### config.mk
export PLATFORM = ihp-sg13g2
export DESIGN_NAME = mips_exec_mem_flat
export DESIGN_NICKNAME = d
export VERILOG_FILES = /design/src/rtl/mips_exec_mem_if.sv /design/src/rtl/mips_exec_mem.sv /design/src/flat_wrapper.sv
export SDC_FILE = /design/constraint.sdc
export NUM_CORES = 2
export LEC_CHECK = 0
export BUFFER_PORTS_ARGS = -buffer_cell sg13g2_buf_2
export CORE_MARGIN = 20
export CORE_UTILIZATION = 50
export CTS_CLUSTER_DIAMETER = 40
export DETAILED_ROUTE_END_ITERATION = 6
export GPL_TIMING_DRIVEN = 0
export PLACE_DENSITY = 0.69
export SLEW_MARGIN = 15
export SYNTH_ARGS = -nofsm -noshare
export SYNTH_HDL_FRONTEND = slang
export SYNTH_SLANG_ARGS = --single-unit
export TNS_END_PERCENT = 20
### constraint.sdc
create_clock -name clk -period 3.9 [get_ports clk]
set_clock_uncertainty 0.1 [all_clocks]
set_input_delay 0.585 -clock clk [delete_from_list [all_inputs] [get_ports clk]]
set_output_delay 0.585 -clock clk [all_outputs]
set_load 0.03 [all_outputs]
### src/rtl/mips_exec_mem_if.sv
// Operand, control and data-memory signals of the execute/memory stage.
// The master side drives the instruction fields and operands; the stage is the slave.
interface mips_exec_mem_if;
   logic [5:0]  opcode;
   logic [4:0]  shamt;
   logic [5:0]  funct;
   logic [31:0] in1;
   logic [31:0] in2;
   logic [31:0] wdata;
   logic [31:0] address;
   logic [31:0] result;
   logic        zero;
   logic        rw;
   logic [31:0] out;

   modport master (
      output opcode, shamt, funct, in1, in2, wdata, address,
      input  result, zero, rw, out
   );

   modport slave (
      input  opcode, shamt, funct, in1, in2, wdata, address,
      output result, zero, rw, out
   );
endinterface

### src/rtl/mips_exec_mem.sv
// Single-cycle MIPS execute/memory stage: combinational ALU plus a word-addressed
// data memory with asynchronous read, clocked write and asynchronous clear.
module mips_exec_mem #(
   parameter int unsigned DEPTH = 64,
   parameter int unsigned AW    = 6
) (
   input logic             clk,
   input logic             rst_n,
   mips_exec_mem_if.slave  bus
);

   localparam logic [5:0] OP_RTYPE = 6'b000000;
   localparam logic [5:0] OP_LW    = 6'b100011;
   localparam logic [5:0] OP_SW    = 6'b101011;
   localparam logic [5:0] OP_BEQ   = 6'b000100;

   localparam logic [5:0] FN_ADD = 6'b100000;
   localparam logic [5:0] FN_SUB = 6'b100010;
   localparam logic [5:0] FN_AND = 6'b100100;
   localparam logic [5:0] FN_OR  = 6'b100101;
   localparam logic [5:0] FN_SLL = 6'b000000;
   localparam logic [5:0] FN_SRL = 6'b000010;

   logic [31:0]   mem [DEPTH];
   logic [AW-1:0] idx;
   logic [31:0]   alu_res;
   logic          rw_dec;
   logic          unused_addr;

   always_comb begin
      alu_res = '0;
      rw_dec  = 1'b0;
      unique case (bus.opcode)
         OP_RTYPE: begin
            rw_dec = 1'b1;
            case (bus.funct)
               FN_ADD:  alu_res = bus.in1 + bus.in2;
               FN_SUB:  alu_res = bus.in1 - bus.in2;
               FN_AND:  alu_res = bus.in1 & bus.in2;
               FN_OR:   alu_res = bus.in1 | bus.in2;
               FN_SLL:  alu_res = bus.in2 << bus.shamt;
               FN_SRL:  alu_res = bus.in2 >> bus.shamt;
               default: rw_dec  = 1'b0;
            endcase
         end
         OP_LW: begin
            alu_res = bus.in1 + bus.in2;
            rw_dec  = 1'b1;
         end
         OP_SW:   alu_res = bus.in1 + bus.in2;
         OP_BEQ:  alu_res = bus.in1 - bus.in2;
         default: alu_res = '0;
      endcase
   end

   assign bus.result = alu_res;
   assign bus.zero   = (alu_res == '0);
   assign bus.rw     = rw_dec & rst_n;

   // Byte offset and bits above the memory span are dropped, so addresses wrap.
   assign idx         = bus.address[AW+1:2];
   assign unused_addr = ^{bus.address[31:AW+2], bus.address[1:0]};

   always_ff @(posedge clk or negedge rst_n) begin
      if (!rst_n) begin
         for (int unsigned i = 0; i < DEPTH; i++) begin
            mem[i] <= '0;
         end
      end else if (bus.opcode == OP_SW) begin
         mem[idx] <= bus.wdata;
      end
   end

   assign bus.out = mem[idx];

endmodule

### src/flat_wrapper.sv
// flat-port wrapper written by rule: the top's interface ports become plain ports
module mips_exec_mem_flat 
#(
   parameter int unsigned DEPTH = 64,
   parameter int unsigned AW    = 6
)
  (clk, rst_n, bus_opcode, bus_shamt, bus_funct, bus_in1, bus_in2, bus_wdata, bus_address, bus_result, bus_zero, bus_rw, bus_out);
  mips_exec_mem_if bus_i ();
  input logic clk;
  input logic rst_n;
  input wire logic [$bits(bus_i.opcode)-1:0] bus_opcode;
  input wire logic [$bits(bus_i.shamt)-1:0] bus_shamt;
  input wire logic [$bits(bus_i.funct)-1:0] bus_funct;
  input wire logic [$bits(bus_i.in1)-1:0] bus_in1;
  input wire logic [$bits(bus_i.in2)-1:0] bus_in2;
  input wire logic [$bits(bus_i.wdata)-1:0] bus_wdata;
  input wire logic [$bits(bus_i.address)-1:0] bus_address;
  output wire logic [$bits(bus_i.result)-1:0] bus_result;
  output wire logic [$bits(bus_i.zero)-1:0] bus_zero;
  output wire logic [$bits(bus_i.rw)-1:0] bus_rw;
  output wire logic [$bits(bus_i.out)-1:0] bus_out;
  assign bus_i.opcode = bus_opcode;
  assign bus_i.shamt = bus_shamt;
  assign bus_i.funct = bus_funct;
  assign bus_i.in1 = bus_in1;
  assign bus_i.in2 = bus_in2;
  assign bus_i.wdata = bus_wdata;
  assign bus_i.address = bus_address;
  assign bus_result = bus_i.result;
  assign bus_zero = bus_i.zero;
  assign bus_rw = bus_i.rw;
  assign bus_out = bus_i.out;
  mips_exec_mem #(.DEPTH(DEPTH), .AW(AW)) u_core (.clk(clk), .rst_n(rst_n), .bus(bus_i));
endmodule
==> flow_summary.json <==
{
  "status": "complete, but fails checks",
  "violations": "max-fanout violations, negative setup slack",
  "die_area_sq_um": 402200,
  "placed_cell_area_sq_um": 185400,
  "multi_input_area_sq_um": 67130,
  "arrival_ns": 3.53,
  "antenna_found_initial": 55,
  "finalHoldViolations": 0,
  "vdd_drop_max_uv": 8562,
  "critPathBufInv": 24,
  "tightest_slew_ns": 1.010,
  "n_fill_cell": 16170,
  "syn-mean-instance-area_sq_um": 22.21,
  "utilization_pct": 60.53,
  "cts-htree-levels": 6,
  "netlist_instances": 7949,
  "synth_comb_area_leader": "multiplexers",
  "max_cap_violations": 0,
  "swShare_pct": 18.00,
  "slowest_stage": "mux2_1",
  "pwr-share-comb_pct": 5.1,
  "worstPathRequired_ns": 3.21,
  "drtPass1Iterations": 7,
  "final_layout_size_suffix_gt1_share_pct": 12.33,
  "cts.clk_slew.worst_paths_ns": 0.02,
  "reg2reg_slack_ns": 3.32,
  "clockPowerShare_pct": 46.0,
  "drtAntennaViolNets": 0,
  "ys_warn_count": 1,
  "fanout_violations": 15,
  "grt-ovfl-total": 0,
  "max_freq_ghz": 0.2373,
  "cts_buffers": 416,
  "place_ws_ns": -1.588,
  "gp_congestion": 0.5935,
  "netlist_area_sq_um": 176500,
  "top_regs": "u_core.mem: 2048 flops",
  "cp_max_fo": 5,
  "crit_cells": 32,
  "clock_path_buffers": 4,
  "report.final.setup_viol": 31,
  "leakage_uw": 10.50,
  "fin_crit_sh_pct": 108.0,
  "start_util_pct": 50.42,
  "ys_ff_latch": 2048,
  "reg2regPathDepth": 1,
  "r2r-start": "u_core.mem[1292]",
  "slew_headroom_pct": 59.72,
  "wl_per_cell_um": 72.95,
  "power.density_nw_per_um2": 277.2,
  "grt_pass1_vias": 81840,
  "synth-xor-area-share_pct": 0.3701,
  "synthFlopType": "dfrbpq_1",
  "drt-initial-drc-count": 14540,
  "die_w_um": 634.2,
  "dieHeight_um": 634.2,
  "intPower_uw": 48160,
  "min_period_ns": 4.214,
  "hold_path_class": "flip-flop to flip-flop",
  "timing.critical_path.to": "bus_result[11]",
  "rsz0062_at_grt": "yes",
  "worst_slack_ns": -0.3137,
  "synth_simple_gate_area_share_pct": 5.013,
  "crit_type": "input pin to primary output",
  "reg2reg_to": "u_core.mem[1292]",
  "worstSetupStartpointType": "input pin",
  "cpPeakStageDelay_ns": 0.23,
  "clk_latency_ns": 0.46,
  "end_kind": "primary output",
  "io_pins": 213,
  "root_buffer": "buf_16",
  "cts_sinks": 2048,
  "seq_area_frac_synth_pct": 56.84,
  "core_area_sq_um": 350100,
  "syn_nets": 8096,
  "largest_reg_flops": 2048,
  "p_switching_uw": 10580,
  "via_per_inst": 9.082,
  "synth-compound-area-share_pct": 9.680,
  "track_usage_pct": 22.16,
  "cts_tree": "built",
  "report.final.slew_viol_count": 0,
  "synth.distinct_cells": 40,
  "critical_path.top_delay_family": "buffers and inverters",
  "sequentialPowerShare_pct": 48.9,
  "largest-register": "u_core.mem",
  "syn2layout_area_growth_pct": 20.04,
  "worstSetupStartpoint": "bus_in1[0]",
  "hpwl_um": 556400,
  "drc": 0,
  "fin_nets": 9793,
  "vias": 90510,
  "port_buffers": 80,
  "cp_common_cell": "buf_1",
  "n_tap_cell": 0,
  "setup_tns_ns": -3.280,
  "rows": 156,
  "synth_mux_area_share_pct": 22.86,
  "seq_area_sq_um": 100300,
  "fin_area_sq_um": 211900,
  "grt_max_degree": 17,
  "wl_um": 727000,
  "grt_pass1_wl_um": 926900
}
-- Yosys cell counts, types with 28 or more instances --
cell type	n	area, sq um
o21ai_1	155	1406
a221oi_1	54	783.8
a21o_1	39	495.3
mux2_1	2165	39280
buf_4	52	754.8
a22oi_1	1231	13350
buf_2	82	743.9
mux4_1	28	1067
dfrbpq_1	2048	100300
nand3_1	37	335.7
a21oi_1	104	943.5
inv_1	66	359.3
nand4_1	308	3353
nor2_1	104	754.8
nor3_1	55	499.0
nand2b_1	42	381.0
and2_1	47	426.4
nand2_1	205	1488
buf_1	910	6604
-- worst min-delay path by stage --
stage                      from                to  slack (ns)  cells after the start
2_1_floorplan     u_core.mem[0]     u_core.mem[0]        0.20                      1
5_1_grt           bus_wdata[21]  u_core.mem[2037]        0.17                      3
3_5_place_dp    u_core.mem[232]   u_core.mem[232]        0.21                      1
6_report       u_core.mem[1723]  u_core.mem[1723]        0.21                      1
3_3_place_gp    u_core.mem[977]   u_core.mem[977]        0.21                      1
4_1_cts            bus_wdata[7]  u_core.mem[2023]        0.18                      3
-- cells in the final DEF (no fill, tap or decap), types with 25 or more instances in the layout --
master,synthesis,final
mux2_1,2165,2153
dfrbpq_1,2048,2048
buf_1,910,1819
a22oi_1,1231,1231
buf_16,3,489
buf_2,82,329
nand4_1,308,308
nand2_1,205,198
o21ai_1,155,155
buf_4,52,144
inv_1,66,121
nor2_1,104,103
a21oi_1,104,100
buf_8,27,90
inv_2,0,72
antennanp,0,55
nor3_1,55,55
a221oi_1,54,54
and2_1,47,47
nand2b_1,42,40
a21o_1,39,38
inv_4,0,38
nand3_1,37,37
mux4_1,28,28
nor2b_1,27,25
xnor2_1,25,25
-- through the flow --
| stage | total power, uW | cells | hold slack [ns] |
|---|---|---|---|
| after detailed placement | 31620 | 9151 | 0.2103 |
| after CTS | 58030 | 9865 | 0.1814 |
| after global routing | 59100 | 9936 | 0.1710 |
| after floorplan | 29990 | 7949 | 0.1996 |
| after global placement | 33360 | 8029 | 0.2088 |
| final | 58750 | 9966 | 0.2147 |
-- kinds of logic (layout without fill, tap and decap cells) --
family	count (synthesis)	after routing
flops	2048	2048
compound gates	1590	1590
xor+xnor	45	45
buf+inv	1140	3102
other cells	0	55
mux	2193	2193
simple gates	933	933
-- area by class of cell --
type / count / share of cell area, %
clock inverters: 165 / 0.5787
multi-input cells: 4761 / 31.68
diodes: 55 / 0.1413
flip-flops and latches: 2048 / 47.34
clock buffers: 518 / 10.67
plain buffers: 1065 / 4.265
inverters: 66 / 0.1738
repair buffers: 1288 / 5.161
-- timing repair --
item | in CTS | in global routing
endpoints found under the setup margin | 49 | 34
hold buffers | 0 | 0
setup buffers | 35 | 51
pin swaps | 59 | 85
resized for setup | 327 | 171
-- routing by layer --
metal   GRT usage [%]  vias up  routed length (um)  part of all wire [%]
Metal1              -    34980                   -                     -
Metal4          7.634     1780              122000                    17
Metal3          35.27     9602              310900                    43
Metal2          43.49    44140              254200                    35
Metal5          3.311        -               39910                   5.5
-- power by group through the flow --
stage	sequential [uW]	clock (uW)	combinational, uW
floorplan	29000	0	1030
detailed placement	29000	0	2660
global placement	31100	0	2250
finish	28700	27000	2970
global route	28700	27400	2950
CTS	28700	26600	2740
No activity file was read; power rests on OpenSTA's default activity.
